## src/rtl/ksa_pkg.sv

```systemverilog
`default_nettype none
// +--------------------------------------------------------------------------+
// | Package     : ksa_pkg                                                    |
// | Description : Shared types and helpers for the Kogge-Stone subtractor.   |
// |               pg_t carries one (generate, propagate) pair; pg_combine    |
// |               is the black-cell equation used at every prefix level.     |
// | Revision    : 1.0 - initial release                                      |
// +--------------------------------------------------------------------------+
package ksa_pkg;

   typedef struct packed {
      logic g;
      logic p;
   } pg_t;

   function automatic bit is_pow2(input int unsigned x);
      return (x != 0) && ((x & (x - 1)) == 0);
   endfunction

   // hi covers bit i, lo covers the span ending just below hi's span.
   function automatic pg_t pg_combine(input pg_t hi, input pg_t lo);
      pg_t r;
      r.g = hi.g | (hi.p & lo.g);
      r.p = hi.p & lo.p;
      return r;
   endfunction

endpackage
`default_nettype wire

```

## src/rtl/ksa_pg_cell.sv

```systemverilog
`default_nettype none
// +--------------------------------------------------------------------------+
// | Module      : ksa_pg_cell                                                |
// | Description : Kogge-Stone black cell. Go = Gi | Pi&G_pre, Po = Pi&P_pre.  |
// | Ports       : i_gp     - (G,P) of the current bit                        |
// |               i_gp_pre - (G,P) of the bit one prefix distance below      |
// |               o_gp     - combined (G,P)                                  |
// | Revision    : 1.0 - initial release                                      |
// +--------------------------------------------------------------------------+
module ksa_pg_cell
   import ksa_pkg::*;
(
   input  pg_t i_gp,
   input  pg_t i_gp_pre,
   output pg_t o_gp
);

   assign o_gp = pg_combine(i_gp, i_gp_pre);

endmodule
`default_nettype wire

```

## src/rtl/ksa_sub_pipe.sv

```systemverilog
`default_nettype none
// +--------------------------------------------------------------------------+
// | Module      : ksa_sub_pipe                                               |
// | Description : Pipelined Kogge-Stone subtractor, diff = a - b - bin,      |
// |               computed as a + ~b + ~bin. One register per prefix level,  |
// |               valid/ready on both sides, global stall enable.            |
// | Ports       : clk, rst_n (sync, active-low)                              |
// |               in_valid/in_ready, a, b, bin, in_tag   - operand side      |
// |               out_valid/out_ready, diff, borrow, zero, ovf, out_tag      |
// |                                                     - result side        |
// | Revision    : 1.0 - initial release                                      |
// +--------------------------------------------------------------------------+
module ksa_sub_pipe
   import ksa_pkg::*;
#(
   parameter int WIDTH = 32,
   parameter int TAG_W = 4
) (
   input  logic             clk,
   input  logic             rst_n,
   input  logic             in_valid,
   output logic             in_ready,
   input  logic [WIDTH-1:0] a,
   input  logic [WIDTH-1:0] b,
   input  logic             bin,
   input  logic [TAG_W-1:0] in_tag,
   output logic             out_valid,
   input  logic             out_ready,
   output logic [WIDTH-1:0] diff,
   output logic             borrow,
   output logic             zero,
   output logic             ovf,
   output logic [TAG_W-1:0] out_tag
);

   localparam int LEVELS = $clog2(WIDTH);

   if (!is_pow2(WIDTH) || (WIDTH < 8) || (WIDTH > 64)) begin : g_bad_width
      $error("ksa_sub_pipe: WIDTH must be a power of two in 8..64");
   end

   // ------------------------------------------------------------------
   // Pipeline storage: index 0 is the operand capture stage, index k
   // holds the result of prefix level k.
   // ------------------------------------------------------------------
   pg_t              r_pg   [LEVELS+1][WIDTH];
   pg_t              w_nxt  [LEVELS+1][WIDTH];
   logic [WIDTH-1:0] r_ppre [LEVELS+1];
   logic [TAG_W-1:0] r_tag  [LEVELS+1];
   logic [LEVELS:0]  r_vld;
   logic [LEVELS:0]  r_c0;
   logic [LEVELS:0]  r_amsb;
   logic [LEVELS:0]  r_bmsb;

   logic             r_out_valid;
   logic [WIDTH-1:0] r_diff;
   logic             r_borrow;
   logic             r_zero;
   logic             r_ovf;
   logic [TAG_W-1:0] r_out_tag;

   logic             w_adv;
   logic             w_c0;
   logic [WIDTH-1:0] w_bi;
   logic [WIDTH-1:0] w_p;
   logic [WIDTH-1:0] w_carry;
   logic [WIDTH-1:0] w_sum;
   logic [WIDTH-1:0] w_final_p_unused;
   logic             w_ovf_nxt;

   // Whole pipe advances together; bubbles keep their slot.
   assign w_adv    = ~r_out_valid | out_ready;
   assign in_ready = w_adv;

   assign w_bi = ~b;
   assign w_c0 = ~bin;
   assign w_p  = a ^ w_bi;

   // Stage 0: carry-in is folded into bit 0's generate, so every prefix
   // G[i] produced below already includes the P[i:0]&c0 term.
   for (genvar i = 0; i < WIDTH; i++) begin : g_stage0
      if (i == 0) begin : g_lsb
         assign w_nxt[0][i] = '{g: (a[i] & w_bi[i]) | (w_p[i] & w_c0), p: w_p[i]};
      end else begin : g_upper
         assign w_nxt[0][i] = '{g: a[i] & w_bi[i], p: w_p[i]};
      end
   end

   for (genvar k = 1; k <= LEVELS; k++) begin : g_level
      localparam int c_DIST = 1 << (k - 1);
      for (genvar i = 0; i < WIDTH; i++) begin : g_bit
         if (i >= c_DIST) begin : g_cell
            ksa_pg_cell u_cell (
               .i_gp     (r_pg[k-1][i]),
               .i_gp_pre (r_pg[k-1][i-c_DIST]),
               .o_gp     (w_nxt[k][i])
            );
         end else begin : g_pass
            assign w_nxt[k][i] = r_pg[k-1][i];
         end
      end
   end

   // After the last level, G[i] is the carry out of bit i.
   for (genvar i = 0; i < WIDTH; i++) begin : g_carry
      assign w_carry[i]          = r_pg[LEVELS][i].g;
      assign w_final_p_unused[i] = r_pg[LEVELS][i].p;
   end

   assign w_sum     = r_ppre[LEVELS] ^ {w_carry[WIDTH-2:0], r_c0[LEVELS]};
   assign w_ovf_nxt = (r_amsb[LEVELS] != r_bmsb[LEVELS]) &&
                      (w_sum[WIDTH-1] != r_amsb[LEVELS]);

   // Control and output registers (reset).
   always_ff @(posedge clk) begin
      if (!rst_n) begin
         r_vld       <= '0;
         r_out_valid <= 1'b0;
         r_diff      <= '0;
         r_borrow    <= 1'b0;
         r_zero      <= 1'b0;
         r_ovf       <= 1'b0;
         r_out_tag   <= '0;
      end else if (w_adv) begin
         r_vld       <= {r_vld[LEVELS-1:0], in_valid};
         r_out_valid <= r_vld[LEVELS];
         // Output data only changes when a real result arrives.
         if (r_vld[LEVELS]) begin
            r_diff    <= w_sum;
            r_borrow  <= ~w_carry[WIDTH-1];
            r_zero    <= (w_sum == '0);
            r_ovf     <= w_ovf_nxt;
            r_out_tag <= r_tag[LEVELS];
         end
      end
   end

   // Datapath registers: contents are don't-care while their valid is 0.
   always_ff @(posedge clk) begin
      if (w_adv) begin
         r_c0      <= {r_c0[LEVELS-1:0],   w_c0};
         r_amsb    <= {r_amsb[LEVELS-1:0], a[WIDTH-1]};
         r_bmsb    <= {r_bmsb[LEVELS-1:0], b[WIDTH-1]};
         r_ppre[0] <= w_p;
         r_tag[0]  <= in_tag;
         for (int k = 0; k <= LEVELS; k++) begin
            r_pg[k] <= w_nxt[k];
         end
         for (int k = 1; k <= LEVELS; k++) begin
            r_ppre[k] <= r_ppre[k-1];
            r_tag[k]  <= r_tag[k-1];
         end
      end
   end

   assign out_valid = r_out_valid;
   assign diff      = r_diff;
   assign borrow    = r_borrow;
   assign zero      = r_zero;
   assign ovf       = r_ovf;
   assign out_tag   = r_out_tag;

endmodule
`default_nettype wire

```

## config.mk

```make
export PLATFORM = asap7
export DESIGN_NAME = ksa_sub_pipe
export DESIGN_NICKNAME = d
export VERILOG_FILES = /design/src/rtl/ksa_pkg.sv /design/src/rtl/ksa_pg_cell.sv /design/src/rtl/ksa_sub_pipe.sv
export SDC_FILE = /design/constraint.sdc
export NUM_CORES = 1
export LEC_CHECK = 0
export ABC_AREA = 1
export BUFFER_PORTS_ARGS = -buffer_cell BUFx4_ASAP7_75t_R
export CORE_MARGIN = 0.5
export CORE_UTILIZATION = 40
export CORNER = TC
export DETAILED_ROUTE_END_ITERATION = 16
export PLACE_DENSITY = 0.58
export SLEW_MARGIN = 10
export SYNTH_ARGS = -nofsm -noshare
export SYNTH_HDL_FRONTEND = slang
export SYNTH_SLANG_ARGS = --single-unit
```

## constraint.sdc

```tcl
# times in ps, capacitances in fF
create_clock -name clk -period 210 [get_ports clk]
set_input_delay 42 -clock clk [delete_from_list [all_inputs] [get_ports clk]]
set_output_delay 42 -clock clk [all_outputs]
set_load 10 [all_outputs]
```

## asap7_excerpts/config.mk

```make
# Excerpt of asap7/config.mk
# A value set with ?= is a default, which the design's own settings replace.
export DONT_USE_CELLS          = *x1p*_ASAP7* *xp*_ASAP7*
export DONT_USE_CELLS          += SDF* ICG*
export IO_PLACER_H             ?= M4
export IO_PLACER_V             ?= M5
export MIN_ROUTING_LAYER       ?= M2
export MIN_CLK_ROUTING_LAYER   ?= M4
export MAX_ROUTING_LAYER       ?= M7
```

## asap7_excerpts/tech.lef

```lef
# Excerpt of asap7/lef/asap7_tech_1x_201209.lef
LAYER M1
  TYPE ROUTING ;
  DIRECTION VERTICAL ;
  PITCH 0.036 ;
  WIDTH 0.018 ;
END M1
LAYER M2
  TYPE ROUTING ;
  DIRECTION HORIZONTAL ;
  WIDTH 0.018 ;
  PITCH 0.045 0.036 ;
END M2
LAYER M3
  TYPE ROUTING ;
  DIRECTION VERTICAL ;
  PITCH 0.036 ;
  WIDTH 0.018 ;
END M3
LAYER M4
  TYPE ROUTING ;
  DIRECTION HORIZONTAL ;
  PITCH 0.048 ;
  WIDTH 0.024 ;
END M4
LAYER M5
  TYPE ROUTING ;
  DIRECTION VERTICAL ;
  PITCH 0.048 ;
  WIDTH 0.024 ;
END M5
LAYER M6
  TYPE ROUTING ;
  DIRECTION HORIZONTAL ;
  PITCH 0.064 ;
  WIDTH 0.032 ;
END M6
LAYER M7
  TYPE ROUTING ;
  DIRECTION VERTICAL ;
  PITCH 0.064 ;
  WIDTH 0.032 ;
  TYPE ROUTING ;
  DIRECTION VERTICAL ;
END M7
# Excerpt of asap7/lef/asap7sc7p5t_28_R_1x_220121a.lef
SITE asap7sc7p5t
  CLASS CORE ;
  SIZE 0.054 BY 0.270 ;
END asap7sc7p5t
```

## asap7_excerpts/setRC.tcl

```tcl
# Excerpt of asap7/setRC.tcl
# kohm/um and fF/um, for estimates until the routed wires are extracted.
set_layer_rc -layer M2 -resistance 4.62311E-02 -capacitance 1.84542E-01
set_layer_rc -layer M3 -resistance 3.63251E-02 -capacitance 1.53955E-01
set_layer_rc -layer M4 -resistance 2.03083E-02 -capacitance 1.89434E-01
set_layer_rc -layer M5 -resistance 1.93005E-02 -capacitance 1.71593E-01
set_layer_rc -layer M6 -resistance 1.18619E-02 -capacitance 1.76146E-01
set_layer_rc -layer M7 -resistance 1.25311E-02 -capacitance 1.47030E-01
set_wire_rc -signal -resistance 3.23151E-02 -capacitance 1.73323E-01
set_wire_rc -clock -resistance 5.13971E-02 -capacitance 1.44549E-01
```

## asap7_excerpts/cells.lib

```liberty
/* Excerpt of the cell library that the flow read, with its values unchanged. It holds, for a
   selection of cell families, the type with the most total area after synthesis of run 1. It also
   covers part of the worst setup path after layout of run 1. Delay tables are given for some arcs
   of that path, cut to the rows and columns near its slews and loads. Further tables are examples,
   with their first few index points only. All files have the units and conditions of the first.
   Everything else is left out. */
/* asap7/lib/NLDM/asap7sc7p5t_AO_RVT_TT_nldm_211120.lib.gz */
library (asap7sc7p5t_AO_RVT_TT_nldm_211120) {
  delay_model : table_lookup;
  capacitive_load_unit (1,ff);
  leakage_power_unit : "1pW";
  time_unit : "1ps";
  voltage_unit : "1V";
  input_threshold_pct_fall : 50;
  input_threshold_pct_rise : 50;
  nom_temperature : 25;
  nom_voltage : 0.7;
  output_threshold_pct_fall : 50;
  output_threshold_pct_rise : 50;
  slew_lower_threshold_pct_fall : 10;
  slew_lower_threshold_pct_rise : 10;
  slew_upper_threshold_pct_fall : 90;
  slew_upper_threshold_pct_rise : 90;
  operating_conditions (PVT_0P7V_25C) {
    process : 1;
    temperature : 25;
    voltage : 0.7;
  }
  power_lut_template (power_template_7x7_x1) {
    variable_1 : input_transition_time;
    variable_2 : total_output_net_capacitance;
  }
  cell (AO21x1_ASAP7_75t_R) {
    area : 0.08748;
    leakage_power () {
      value : 121.333;
    }
    pin (Y) {
      direction : output;
      function : "(A1 * A2) + (B)";
      internal_power () {
        related_pin : "B";
        when : "(!A1 * !A2)";
        rise_power (power_template_7x7_x1) {
          index_1 ("5, 10, 20");
          index_2 ("0.72, 1.44");
          values ( \
            "0.101072, 0.105126", \
            "0.096912, 0.100737", \
            "0.092836, 0.0960597" \
          );
        }
      }
    }
    pin (A1) {
      direction : input;
      capacitance : 0.556025;
      rise_capacitance : 0.556025;
      fall_capacitance : 0.547479;
    }
    pin (A2) {
      direction : input;
      capacitance : 0.57002;
      rise_capacitance : 0.57002;
      fall_capacitance : 0.56961;
    }
    pin (B) {
      direction : input;
      capacitance : 0.570737;
      rise_capacitance : 0.56451;
      fall_capacitance : 0.570737;
    }
  }
}
/* asap7/lib/NLDM/asap7sc7p5t_INVBUF_RVT_TT_nldm_220122.lib.gz */
library (asap7sc7p5t_INVBUF_RVT_TT_nldm_211120) {
  lu_table_template (delay_template_7x7_x1) {
    variable_1 : input_net_transition;
    variable_2 : total_output_net_capacitance;
  }
  cell (BUFx12f_ASAP7_75t_R) {
    area : 0.26244;
    pin (Y) {
      direction : output;
      function : "A";
      timing () {
        related_pin : "A";
        timing_sense : positive_unate;
        timing_type : combinational;
        cell_rise (delay_template_7x7_x1) {
          index_1 ("5, 10, 20");
          index_2 ("5.76, 11.52, 23.04");
          values ( \
            "15.1862, 17.7752, 22.2719", \
            "16.961, 19.547, 24.0485", \
            "20.194, 22.7676, 27.2723" \
          );
        }
      }
    }
    pin (A) {
      direction : input;
      capacitance : 2.34288;
      rise_capacitance : 2.34288;
      fall_capacitance : 2.34141;
    }
  }
  cell (INVx11_ASAP7_75t_R) {
    area : 0.18954;
    pin (Y) {
      direction : output;
      function : "!A";
      timing () {
        related_pin : "A";
        timing_sense : negative_unate;
        timing_type : combinational;
        cell_rise (delay_template_7x7_x1) {
          index_1 ("20, 40");
          index_2 ("5.76, 11.52");
          values ( \
            "10.5356, 13.6835", \
            "13.9335, 18.2589" \
          );
        }
      }
    }
    pin (A) {
      direction : input;
      capacitance : 6.33283;
      rise_capacitance : 6.33283;
      fall_capacitance : 6.32565;
    }
  }
}
/* asap7/lib/NLDM/asap7sc7p5t_SEQ_RVT_TT_nldm_220123.lib */
library (asap7sc7p5t_SEQ_RVT_TT_nldm_220123) {
  lu_table_template (delay_template_7x7) {
    variable_1 : input_net_transition;
    variable_2 : total_output_net_capacitance;
  }
  power_lut_template (passive_power_template_7x1) {
    variable_1 : input_transition_time;
  }
  cell (DFFHQNx1_ASAP7_75t_R) {
    area : 0.2916;
    leakage_power () {
      value : 229.737;
    }
    pin (QN) {
      direction : output;
      function : "IQN";
      timing () {
        related_pin : "CLK";
        timing_sense : non_unate;
        timing_type : rising_edge;
        cell_rise (delay_template_7x7) {
          index_1 ("10, 20");
          index_2 ("0.72, 1.44, 2.88");
          values ( \
            "48.6113, 53.4897, 61.4278", \
            "51.8696, 56.7494, 64.6866" \
          );
        }
      }
    }
    pin (CLK) {
      direction : input;
      capacitance : 0.474736;
      rise_capacitance : 0.474467;
      fall_capacitance : 0.474736;
      internal_power () {
        when : "(!D * !QN)";
        fall_power (passive_power_template_7x1) {
          index_1 ("5, 10");
          values ( \
            "0.573837, 0.570405" \
          );
        }
      }
    }
    pin (D) {
      direction : input;
      capacitance : 0.558822;
      rise_capacitance : 0.558822;
      fall_capacitance : 0.555706;
    }
    ff (IQN,IQNN) {
      clocked_on : "CLK";
      next_state : "!D";
    }
  }
}
/* asap7/lib/NLDM/asap7sc7p5t_SIMPLE_RVT_TT_nldm_211120.lib.gz */
library (asap7sc7p5t_SIMPLE_RVT_TT_nldm_211120) {
  lu_table_template (delay_template_7x7_x1) {
    variable_1 : input_net_transition;
    variable_2 : total_output_net_capacitance;
  }
  cell (NOR2x1_ASAP7_75t_R) {
    area : 0.08748;
    leakage_power () {
      value : 82.0628;
    }
    pin (Y) {
      direction : output;
      function : "(!A * !B)";
    }
    pin (A) {
      direction : input;
      capacitance : 1.00136;
      rise_capacitance : 0.963743;
      fall_capacitance : 1.00136;
    }
    pin (B) {
      direction : input;
      capacitance : 1.01718;
      rise_capacitance : 1.01718;
      fall_capacitance : 1.01471;
    }
  }
  cell (NOR2x2_ASAP7_75t_R) {
    area : 0.1458;
    pin (Y) {
      direction : output;
      function : "(!A * !B)";
      timing () {
        related_pin : "A";
        timing_sense : negative_unate;
        timing_type : combinational;
        cell_fall (delay_template_7x7_x1) {
          index_1 ("10, 20, 40");
          index_2 ("5.76, 11.52, 23.04");
          values ( \
            "17.7242, 27.2258, 45.9804", \
            "21.2654, 30.7164, 49.3939", \
            "27.9938, 37.7915, 56.8479" \
          );
        }
      }
    }
    pin (A) {
      direction : input;
      capacitance : 1.93079;
      rise_capacitance : 1.86264;
      fall_capacitance : 1.93079;
    }
    pin (B) {
      direction : input;
      capacitance : 2.05083;
      rise_capacitance : 2.05083;
      fall_capacitance : 2.04352;
    }
  }
}
```

# After elaboration in Yosys (flattened, before gate mapping)
# Memory sizes are Yosys's and may differ from the RTL's. A register that Yosys moved wholly into a read port is not among the register bits.
# Cells that the tools add are included.
dict set report totals {
  register_bits 60
  mem_bits_rw 600
  inputBits 73
  out_inout_bits 41
  word_cells 448
  memories 3
}
# memory depth width read_ports rd_ports_with_merged_regs write_ports line_no
set memory_table {}
lappend memory_table {r_pg 6 64 6 0 6 ksa_sub_pipe.sv:46} ;# pg_t r_pg [LEVELS+1][WIDTH];
lappend memory_table {r_ppre 6 32 6 0 6 ksa_sub_pipe.sv:48} ;# logic [WIDTH-1:0] r_ppre [LEVELS+1];
lappend memory_table {r_tag 6 4 6 1 6 ksa_sub_pipe.sv:49} ;# logic [TAG_W-1:0] r_tag [LEVELS+1];
dict set report classes {
  eq_ne 2
  n_mux 2
  bitwise 428
  reduce_logical 4
}
# cell count
set op_table {}
lappend op_table {{$and A1 B1 Y1} 291}
lappend op_table {{$or A1 B1 Y1} 131}
lappend op_table {{$xor A32 B32 Y32} 2}
lappend op_table {{$logic_not A32 Y1} 1}
lappend op_table {{$not A32 Y32} 1}
lappend op_table {{$not A1 Y1} 3}
lappend op_table {{$mux W1} 2}
lappend op_table {{$ne A1 B1 Y1} 2}
lappend op_table {{$reduce_and A2 Y1} 1}
lappend op_table {{$logic_and A1 B1 Y1} 1}
lappend op_table {{$logic_not A1 Y1} 1}

# Logic depth before layout (Yosys ltp)
# Gate-level depths: netlist of run 1.
dict set report depth {
  ltp_word 4
  mapped_depth 7
  ltp_nobuf 7
}

# Cells and area by module
# A second synthesis of run 1 with hierarchy kept.
dict set report unflattened {
  hier_cells 2856
  hier_area_um2 357.079
}
# module instances cells_each area_each_um2 seq_area_each_um2
set by_module_without_submodules {}
lappend by_module_without_submodules {ksa_sub_pipe 1 2469 323.224 173.794}
lappend by_module_without_submodules {ksa_pg_cell 129 3 0.262 0.000}

# Least setup slack after synthesis of run 1
# OpenSTA, ideal clock, no wires.
dict set report synth_path {
  path_kind {flip-flop to output port}
  start {register r_out_valid, in the netlist out_valid}
  end {output port in_ready}
  arrival_ps 192.0
  path_slack_ps -24.0
  path_stages_with_launch 6
  cell_sequence {DFFHQNx1 -> NOR2x2 -> INVx2 -> BUFx6f -> BUFx3 -> BUFx4f}
}
dict set report synth_via {
  elab_chain_len 2
}
# element line_no
set synth_rtl {}
lappend synth_rtl {{start, declared} ksa_sub_pipe.sv:55} ;# logic r_out_valid;
lappend synth_rtl {{start signal, assigned} ksa_sub_pipe.sv:126} ;# r_out_valid <= r_vld[LEVELS];
lappend synth_rtl {{$not A1 Y1} ksa_sub_pipe.sv:72} ;# assign w_adv = ~r_out_valid | out_ready;
lappend synth_rtl {{$or A1 B1 Y1} ksa_sub_pipe.sv:72}
lappend synth_rtl {{end, declared} ksa_sub_pipe.sv:22} ;# output logic in_ready,
# No other way between the ends.

# Worst setup path after layout of run 1
# Same ends and word-level chain as after synthesis.

# The excerpt's cells in the synthesized netlist of run 1
# lib_cell count area_um2
set synth_cells_by_type {}
lappend synth_cells_by_type {DFFHQNx1 570 166.212}
lappend synth_cells_by_type {AO21x1 344 30.093}
lappend synth_cells_by_type {NOR2x1 314 27.469}
lappend synth_cells_by_type {NOR2x2 1 0.146}
lappend synth_cells_by_type {{other types (20)} 1066 90.206}
lappend synth_cells_by_type {{all cells} 2295 314.126}

# Cell delays on the worst setup path of the routed design of run 1
# Extracted parasitics: loads include the wires, and delays are computed at the effective capacitance, not at the whole load.
dict set report layout_launch {
  path_kind {flip-flop to output port}
  launch_clk_at_ps 101.5
}
# lib_cell arc edge_in_out input_wire_delay_ps input_transition_ps load_cap_fF arc_delay_ps out_arrival_ps
set layout_arcs {}
lappend layout_arcs {DFFHQNx1 {CLK to QN} {rise to rise} 0.0 16.6 2.60 61.9 163.4}
lappend layout_arcs {NOR2x2 {A to Y} {rise to fall} 0.2 35.1 7.31 28.4 192.0}
lappend layout_arcs {INVx11 {A to Y} {fall to rise} 1.3 35.6 4.15 11.9 205.1}
lappend layout_arcs {BUFx12f {A to Y} {rise to rise} 0.9 13.3 3.56 16.9 223.0}
lappend layout_arcs {BUFx12f {A to Y} {rise to rise} 0.6 7.8 10.12 17.7 241.2}
dict set report layout_path_end {
  arrival_ps 242.2
  t_required_ps 168.0
  path_slack_ps -74.2
}

==> run summary, run 1 <==
Critical Path RT -> 168 ps
Die Span Y -> 29.0 microns
Power per Cell Area -> 17,800 nW/um^2
Arr. time, crit path -> 242 ps
placed cell area -> 334 sq um
Initial DRT Pass Iterations -> 4
Tmin final -> 284 ps
clk slew on worst S/H paths -> 26 ps
r2r worst-path depth -> 9
failing checks -> setup timing
Avg Synthesized Cell Area -> 0.137 sq um
RSZ-0062 raised after global routing -> true
Fin Setup TNS -> -28,355 ps
Avg WL per Cell -> 2.24 microns
post-synthesis cell count -> 2,295
worst r2r dst -> r_pg[0][20]
Setup crit start -> out_valid
Cell Area, Synth -> 314 sq um
H-tree depth -> 1
final setup skew -> 10.7 ps
worst slew pin tran -> 66.3 ps
Initial DRC Count -> 602
Port Buffers -> 113
post-route cell area -> 389 sq um
r2r setup slk -> -66 ps
Hold EP -> r_pg[0][7]
clock latency on the worst-skew pair -> 103 ps
Tightest Hold Check Type -> input pin to flop
reg2reg start -> out_valid
aggregate routed wire length -> 6.64 mm
crit path kind -> flop to output pin
Via density -> 6.90
status -> finished, violations left
DRT antenna net count -> 0
Hold Startpoint -> b[28]
Syn Nets -> 2,368
initial core utilization -> 40.4%
drt drc -> 0
Layout Nets -> 2,756
ant diodes -> 0
core area -> 778 sq um
Seq/Total Area, Yosys -> 52.9%
Worst setup SP type -> flop
crit-path max FO -> 2
CTS tree -> done
first-pass GRT wire length -> 9.97 mm
vias post-DR -> 20,500
Hold Crit Depth -> 5
DIE WIDTH -> 29.0 microns
Filler cells -> 3,852
Ports -> 114
Root Buffer -> BUFx8
endpoints failing setup -> 609
Unique masters post-synth -> 24
leak pwr -> 394 nW
die footprint -> 842 sq um
Synth-to-Final Area Change -> 23.8%
final hold vios -> 0
register area -> 166 sq um
share of layout cells above drive strength 1 -> 27.8%
worst rel slew slack -> 79.3%
GP Congestion -> 0.553
HPWL Detailed -> 4.34 mm
Slew Limit Fails -> 0
row count -> 103
CTS Buffer Depth -> 3
GRT overflow -> 0
CTS Sinks -> 570
worst vdd ir -> 9.31 mV
Critical Path End Type -> output pin
multi-input logic area -> 123 sq um
Tot GR Track Use -> 9.19%
number of max-cap violations -> 0
total CTS buffers -> 29
number of global-route vias before repair -> 18,800
pin count of the biggest net entering global routing -> 34
#FFs+latches synth -> 570
number of synthesis warnings -> 1
post-route setup slack -> -74.2 ps
Tcrit/Tclk final -> 135%
fmax -> 3520 MHz
## power by group
group / switching (mW) / total, mW / internal (mW)
combinational: 0.422 / 0.908 / 0.486
sequential: 0.216 / 3.77 / 3.55
clock: 1.10 / 2.23 / 1.14
## cell usage in the layout, fill, tap and decap left out, types with 21 or more instances in the layout
cell type and count:
BUFx16f 40, AOI21x1 64, AO32x1 62, BUFx6f 77, BUFx4 74, NOR2x1 261
INVx1 382, BUFx12f 60, NOR2x2 54, DFFHQNx1 570, OA21x2 82, AO21x1 344
NAND2x1 43, BUFx2 180, XOR2x2 21, OAI21x1 56, AND3x1 66, BUFx3 69
AO221x1 98
## registers in the layout, summed over array words and instances, names as in the netlist, 4 cells and up
name and cells:
r_bmsb 6, r_ppre 157, r_c0 6, r_amsb 6
r_tag 24, out_tag 4, r_vld 6, diff 32
r_pg 325
## critical path, stage by stage, from the launching register on
cell,delay (ps)
DFFHQNx1,62
NOR2x2,28
INVx11,12
BUFx12f,17
BUFx12f,18
## kinds of logic (layout without fill, tap and decap cells)
| logic type | count (synthesis) | after routing | synth area share (%) |
|---|---|---|---|
| flip-flops | 570 | 570 | 52.9 |
| buffers and inverters | 535 | 945 | 9.02 |
| AO/OA/AOI/OAI | 723 | 723 | 24.2 |
| XOR/XNOR | 33 | 33 | 1.68 |
| AND/OR/NAND/NOR | 434 | 434 | 12.2 |
## timing repair
| item | 4_1_cts | 5_1_grt |
|---|---|---|
| gates cloned | 37 | 15 |
| resized for setup | 290 | 73 |
| setup endpoints to repair | 583 | 610 |
| setup buffers | 57 | 12 |
| endpoints found under the hold margin | 76 | 0 |
| pin swaps | 9 | 1 |
| hold buffers | 174 | 0 |
## stage by stage
step                hold WS [ps]  setup WS, ps  total power, mW  util (%)  cells
finish                      3.18         -74.2             6.91      50.0   2963
global placement            51.2         -43.3             4.68      42.9   2619
floorplan                   50.1         -5.73             4.50         -   2295
detailed placement          51.7         -43.5             4.69      42.9   2619
global route              0.0647         -89.7             7.07      50.0   2963
CTS                       0.0210         -80.9             6.93      49.2   2939
## per-layer routing
metal  part of all wire (%)  wire [microns]  track usage [%]
M7                        0               0                0
M5                      1.6             108             1.26
M2                       44            2950             23.5
M3                       49            3260             18.9
M6                        0               0                0
M4                      4.9             328            0.935
## area by class of cell
type	count	area share, %
clock buffer	47	2.93
timing repair buffer	489	15.9
sequential	570	42.8
tap	258	1.94
clock inverter	6	0.210
inverter	403	4.66
multi-input combinational	1190	31.6
## cell usage after synthesis
cell type  instances  share of area (%)
AO221x1           98                4.5
XNOR2x2           12               0.61
XOR2x2            21                1.1
BUFx2             78                1.8
NOR2x2             1              0.046
AO32x1            62                2.3
BUFx4f             5               0.19
INVx1            400                5.6
BUFx3             47                1.3
NAND3x1            3               0.15
DFFHQNx1         570                 53
BUFx6f             2              0.093
AND2x2             2              0.056
NOR3x1             1              0.051
OR3x1              2              0.056
NAND2x1           43                1.2
INVx2              3              0.056
AO21x1           344                9.6
OA211x2           17               0.63
AOI21x1           64                2.4
AND3x1            68                1.9
NOR2x1           314                8.7
OAI21x1           56                2.1
OA21x2            82                2.7
## how the worst max path moves through the flow
stage,slack [ps],end
after floorplan,-6,r_amsb[5]
after global placement,-43,r_ppre[2][7]
after detailed placement,-43,r_ppre[2][7]
after CTS,-81,in_ready
after global routing,-90,in_ready
final,-74,in_ready
No activity file was read; power rests on OpenSTA's default activity.
==> run 2: changes to the inputs <==
- SETUP_SLACK_MARGIN: not set -> 50.0
==> run 2 against run 1 <==
The run still ends with setup timing unresolved. Clock power grew 9.4%. Global-route usage shrank 0.20 points. Critical endpoint is now r_pg[2][19]. Cell count grew 2.9%. Sequential power is essentially flat. Highest routed layer unchanged.
==> run summary, run 2 (synthesis gave the netlist of run 1 again) <==
status -> finished, violations left
failing checks -> setup timing
Layout Cells excl Fill -> 3,048 (+2.9%)
Initial DRT Pass Iterations -> 6 (+2)
post-route cell area -> 409 sq um (+5.2%)
final hold vios -> 0 (unchanged)
CTS Buffer Depth -> 3 (unchanged)
Slew Limit Fails -> 0 (unchanged)
Post-Place Setup Slack -> -41.0 ps (+2.53 ps)
CTS tree -> done
most frequent cells in the layout -> DFFHQNx1 (570), INVx1 (377), AO21x1 (344), BUFx2 (182), NOR2x1 (178)
Tmin final -> 292 ps (+7.78 ps)
Synth-to-Final Area Change -> 30.2%
number of global-route vias before repair -> 18,500 (-1.6%)
GP Congestion -> 0.554 (+0.14%)
Port Buffers -> 113 (unchanged)
Layout Nets -> 2,840 (+3.0%)
Arr. time, crit path -> 376 ps (+133 ps)
Ports -> 114 (unchanged)
DRT antenna net count -> 0 (unchanged)
Hold Startpoint -> b[5]
row count -> 103 (unchanged)
core area -> 778 sq um (unchanged)
final setup skew -> 12.2 ps (+1.48 ps)
vias post-DR -> 21,200 (+3.5%)
Critical Path RT -> 294 ps (+126 ps)
Initial DRC Count -> 541 (-10%)
Largest register FFs -> 325 (unchanged)
switching power total -> 1.77 mW (+2.2%)
Comb pwr share -> 13.1% (about the same)
Tot GR Track Use -> 8.99% (-0.20 points)
final core area utilization -> 52.6% (+2.6 points)
register share of total power -> 52.9% (-1.7 points)
Biggest register -> r_pg
crit-path max FO -> 9 (+7)
placed cell area -> 335 sq um (+0.31%)
clk slew on worst S/H paths -> 23 ps (-3 ps)
Cell Int Power -> 5.39 mW (+4.1%)
Worst setup SP type -> flop
aggregate routed wire length -> 6.83 mm (+2.8%)
initial core utilization -> 40.4% (unchanged)
endpoints failing setup -> 610 (+0.16%)
GRT overflow -> 0 (unchanged)
worst rel slew slack -> 55.3% (-24 points)
share of layout cells above drive strength 1 -> 33.2% (+5.3 points)
Setup crit start -> out_valid
CTS Sinks -> 570 (unchanged)
worst vdd ir -> 8.66 mV (-6.9%)
die footprint -> 842 sq um (unchanged)
clock latency on the worst-skew pair -> 104 ps (about the same)
hold_ws -> 2.94 ps (-0.241 ps)
reg2reg start -> out_valid
Critical Path End Type -> flop
number of max-cap violations -> 0 (unchanged)
DIE WIDTH -> 29.0 microns (unchanged)
total CTS buffers -> 30 (+3.4%)
pin count of the biggest net entering global routing -> 59 (+74%)
Avg WL per Cell -> 2.24 microns (about the same)
ant diodes -> 0 (unchanged)
commonest non-fill, non-tap cell in the layout -> DFFHQNx1
leak pwr -> 441 nW (+12%)
Tcrit/Tclk final -> 139% (+3.7 points)
drt drc -> 0 (unchanged)
crit path kind -> flop to flop
fmax -> 3430 MHz (-2.7%)
first-pass GRT wire length -> 9.74 mm (-2.3%)
dpl cells -> 2,634 (+0.57%)
H-tree depth -> 1 (unchanged)
Root Buffer -> BUFx8
Via density -> 6.94 (+0.58%)
post-route setup slack -> -82.0 ps (-7.78 ps)
Sw Ratio -> 24.7% (-0.34 points)
Die Span Y -> 29.0 microns (unchanged)
worst slew pin tran -> 143 ps (+76.8 ps)
Tightest Hold Check Type -> input pin to flop
Power per Cell Area -> 17,500 nW/um^2 (-1.6%)
HPWL Detailed -> 4.33 mm (-0.25%)
Filler cells -> 3,670 (-4.7%)
Clock Power Share -> 34.0% (+1.7 points)
RSZ-0062 raised after global routing -> true
-- run 2: changes by cell type in the layout (fill, tap and decap cells not counted), moves of 5 or more --
| cell | before | now |
|---|---|---|
| NOR2x1 | 261 | 178 |
| BUFx4 | 74 | 85 |
| BUFx12f | 60 | 119 |
| BUFx8 | 8 | 3 |
| INVx1 | 382 | 377 |
| INVx2 | 19 | 24 |
| BUFx6f | 77 | 96 |
| BUFx3 | 69 | 82 |
| NOR2x2 | 54 | 137 |
| BUFx16f | 40 | 28 |
-- run 2: per-layer routing --
layer | global-route usage, % | vias to the layer above | wire length [microns]
M1 | - | 8449 | -
M2 | 22.9 | 11700 | 2940
M3 | 18.5 | 840 | 3410
M4 | 0.976 | 131 | 373
M5 | 1.24 | 0 | 112
M6 | 0 | 0 | 0
M7 | 0 | - | 0
-- run 2: path summary, 6_finish.rpt --
| kind | endpoint | slack (ps) | depth (start not counted) |
|---|---|---|---|
| min reg2reg | r_vld[1] | 49 | 1 |
| max | r_pg[2][19] | -82 | 8 |
| min | r_pg[0][53] | 3 | 5 |
| max reg2reg | r_pg[2][19] | -82 | 8 |
-- run 2: power groups by stage --
stage	combinational [mW]	sequential (mW)	clock, mW
after floorplan	0.671	3.83	0
after global placement	0.814	3.87	0
after detailed placement	0.822	3.87	0
after CTS	0.906	3.78	2.45
after global routing	0.985	3.80	2.54
final	0.936	3.79	2.44
-- run 2: worst max-delay path, cell delays in order, from the launching register on --
cell and delay, ps:
DFFHQNx1 66, NOR2x2 28, BUFx3 26, BUFx6f 21, BUFx12f 22, BUFx12f 21, BUFx12f 30, NOR2x2 13
AO221x1 25
-- run 2: layout make-up --
type | count | area [sq um] | area share [%]
repair buffers | 572 | 75.9 | 18.6
inverters | 403 | 18.2 | 4.45
multi-input cells | 1190 | 128 | 31.2
flip-flops and latches | 570 | 166 | 40.6
clock buffers | 49 | 13.1 | 3.20
clock inverters | 6 | 0.510 | 0.125
well taps | 258 | 7.52 | 1.84
-- run 2: per-stage QoR --
step / power [mW] / setup TNS (ps)
finish: 7.16 / -33161
floorplan: 4.50 / -3.55
global placement: 4.68 / -13444
detailed placement: 4.69 / -13158
CTS: 7.13 / -27076
global route: 7.32 / -36993
-- run 2: what timing repair did --
item,4_1_cts,5_1_grt
hold buffers,173,4
setup endpoints to repair,611,611
setup buffers,49,48
cloned,45,40
pin swaps,8,33
resized for setup,342,254
endpoints found under the hold margin,72,4
==> run 3: changes to the inputs <==
- PLACE_DENSITY: 0.58 -> not set
==> run 3 against run 2 <==
The flow still finishes with violations (setup timing). Clock skew down 0.17 ps. Clock power decreased by 4%. Largest cell class unchanged. Register-to-register slack improved by 9 ps. Critical path type is now flop to output pin. Highest routed layer unchanged.
==> run summary, run 3 (synthesis gave the netlist of run 1 again) <==
Synth-to-Final Area Change -> 38.1%
status -> finished, violations left
Hold EP -> r_pg[0][19]
Layout Cells excl Fill -> 3,124 (+2.5%)
first-pass GRT wire length -> 10.1 mm (+3.8%)
post-route setup slack -> -79.0 ps (+2.97 ps)
post-layout power -> 7.13 mW (-0.41%)
Arr. time, crit path -> 247 ps (-129 ps)
CTS Buffer Depth -> 3 (unchanged)
Via density -> 6.92 (-0.28%)
Worst setup SP type -> flop
Tot GR Track Use -> 9.34% (+0.35 points)
number of max-cap violations -> 0 (unchanged)
clock latency on the worst-skew pair -> 105 ps (about the same)
CTS tree -> done
total CTS buffers -> 30 (unchanged)
r2r worst-path depth -> 8 (unchanged)
final setup skew -> 12.0 ps (-0.174 ps)
Tightest Hold Check Type -> input pin to flop
commonest non-fill, non-tap cell in the layout -> DFFHQNx1
endpoints failing setup -> 611 (+0.16%)
DIE WIDTH -> 29.0 microns (unchanged)
reg2reg start -> out_valid
most frequent cells in the layout -> DFFHQNx1 (570), INVx1 (375), AO21x1 (344), NOR2x2 (243), BUFx2 (197)
worst slew pin tran -> 98.8 ps (-44.3 ps)
H-tree depth -> 1 (unchanged)
crit path kind -> flop to output pin
Tmin final -> 289 ps (-2.97 ps)
Biggest register -> r_pg
vias post-DR -> 21,600 (+2.2%)
Layout Nets -> 2,917 (+2.7%)
Hold Crit Depth -> 5 (unchanged)
die footprint -> 842 sq um (unchanged)
Largest register FFs -> 325 (unchanged)
Critical Path RT -> 168 ps (-126 ps)
Port Buffers -> 113 (unchanged)
Filler cells -> 3,469 (-5.5%)
DRT antenna net count -> 0 (unchanged)
HPWL Detailed -> 4.36 mm (+0.89%)
aggregate routed wire length -> 6.99 mm (+2.3%)
number of global-route vias before repair -> 19,000 (+2.9%)
Slew Limit Fails -> 0 (unchanged)
Critical Path End Type -> output pin
final core area utilization -> 55.8% (+3.2 points)
ant diodes -> 0 (unchanged)
failing checks -> setup timing
GRT overflow -> 0 (unchanged)
row count -> 103 (unchanged)
crit-path max FO -> 2 (-7)
worst vdd ir -> 9.39 mV (+8.4%)
placed cell area -> 337 sq um (+0.69%)
worst r2r dst -> r_pg[1][40]
core area -> 778 sq um (unchanged)
dpl cells -> 2,647 (+0.49%)
Die Span Y -> 29.0 microns (unchanged)
post-route cell area -> 434 sq um (+6.1%)
drt drc -> 0 (unchanged)
Initial DRC Count -> 610 (+13%)
r2r setup slk -> -72 ps (+9 ps)
clk slew on worst S/H paths -> 21 ps (-2 ps)
initial core utilization -> 40.4% (unchanged)
RSZ-0062 raised after global routing -> true
final hold vios -> 0 (unchanged)
worst rel slew slack -> 69.1% (+14 points)
leak pwr -> 504 nW (+14%)
CTS Sinks -> 570 (unchanged)
Initial DRT Pass Iterations -> 6 (unchanged)
pin count of the biggest net entering global routing -> 49 (-17%)
Tcrit/Tclk final -> 138% (-1.4 points)
share of layout cells above drive strength 1 -> 38.7% (+5.6 points)
fmax -> 3460 MHz (+1.0%)
Hold Startpoint -> a[22]
GP Congestion -> 0.558 (+0.70%)
Ports -> 114 (unchanged)
Power per Cell Area -> 16,400 nW/um^2 (-6.1%)
Fin Setup TNS -> -29,719 ps (+3441 ps)
Root Buffer -> BUFx8
Avg WL per Cell -> 2.24 microns (-0.16%)
==> run 3: changes by cell type in the layout (fill, tap and decap cells not counted), sizes merged <==
cell     previous run  this run
CKINVDC             0         1
INV               409       406
BUF               621       699
==> run 3: routing by layer <==
metal	wire, microns	part of all wire (%)	track usage, %	vias to the layer above
M7	0	0	0	-
M6	0	0	0	0
M5	107	1.5	1.20	0
M4	442	6.3	1.25	109
M3	3520	50	19.3	865
M2	2920	42	23.5	12100
M1	-	-	-	8602
==> run 3: metrics by stage <==
stage | hold WS [ps] | worst slack, ps
5_1_grt | 0.218 | -91.6
3_3_place_gp | 51.1 | -36.4
2_1_floorplan | 50.1 | -0.827
6_report | 0.908 | -79.0
4_1_cts | 0.0380 | -80.5
3_5_place_dp | 51.7 | -37.8
==> run 3: cell type report <==
type                       count  area, sq um  share of cell area (%)
multi-input combinational   1190          134                    30.9
timing repair buffer         649         94.8                    21.8
clock inverter                 4        0.729                   0.168
clock buffer                  50         12.4                    2.87
sequential                   570          166                    38.3
tap                          258         7.52                    1.73
inverter                     403         18.2                    4.20
==> run 3: worst max-delay path, cell delays in order, from the launching register on <==
cell and delay (ps):
DFFHQNx1 62, BUFx3 29, INVx4 9, BUFx6f 18, BUFx12f 21
==> run 3: report_power, final <==
part           internal, mW  total [mW]  switching [mW]
Sequential             3.56        3.82           0.259
Combinational         0.529       0.962           0.433
Clock                  1.24        2.35            1.11
==> run 3: timing repair <==
| item | in CTS | in global routing |
|---|---|---|
| gates cloned | 54 | 45 |
| pin swaps | 21 | 46 |
| resized for setup | 432 | 424 |
| hold buffers | 187 | 2 |
| setup buffers | 66 | 69 |
| hold endpoints to repair | 75 | 2 |
| endpoints found under the setup margin | 611 | 611 |
==> run 3: worst max-delay path by stage <==
| stage | startpoint | slack [ps] | endpoint | depth (start not counted) |
|---|---|---|---|---|
| 5_1_grt | out_valid | -92 | out_valid | 4 |
| 4_1_cts | out_valid | -80 | out_valid | 4 |
| 3_3_place_gp | out_ready | -36 | r_ppre[2][4] | 7 |
| 3_5_place_dp | out_ready | -38 | r_pg[4][45] | 6 |
| 6_report | out_valid | -79 | out_valid | 4 |
| 2_1_floorplan | out_valid | -0.8 | in_ready | 5 |
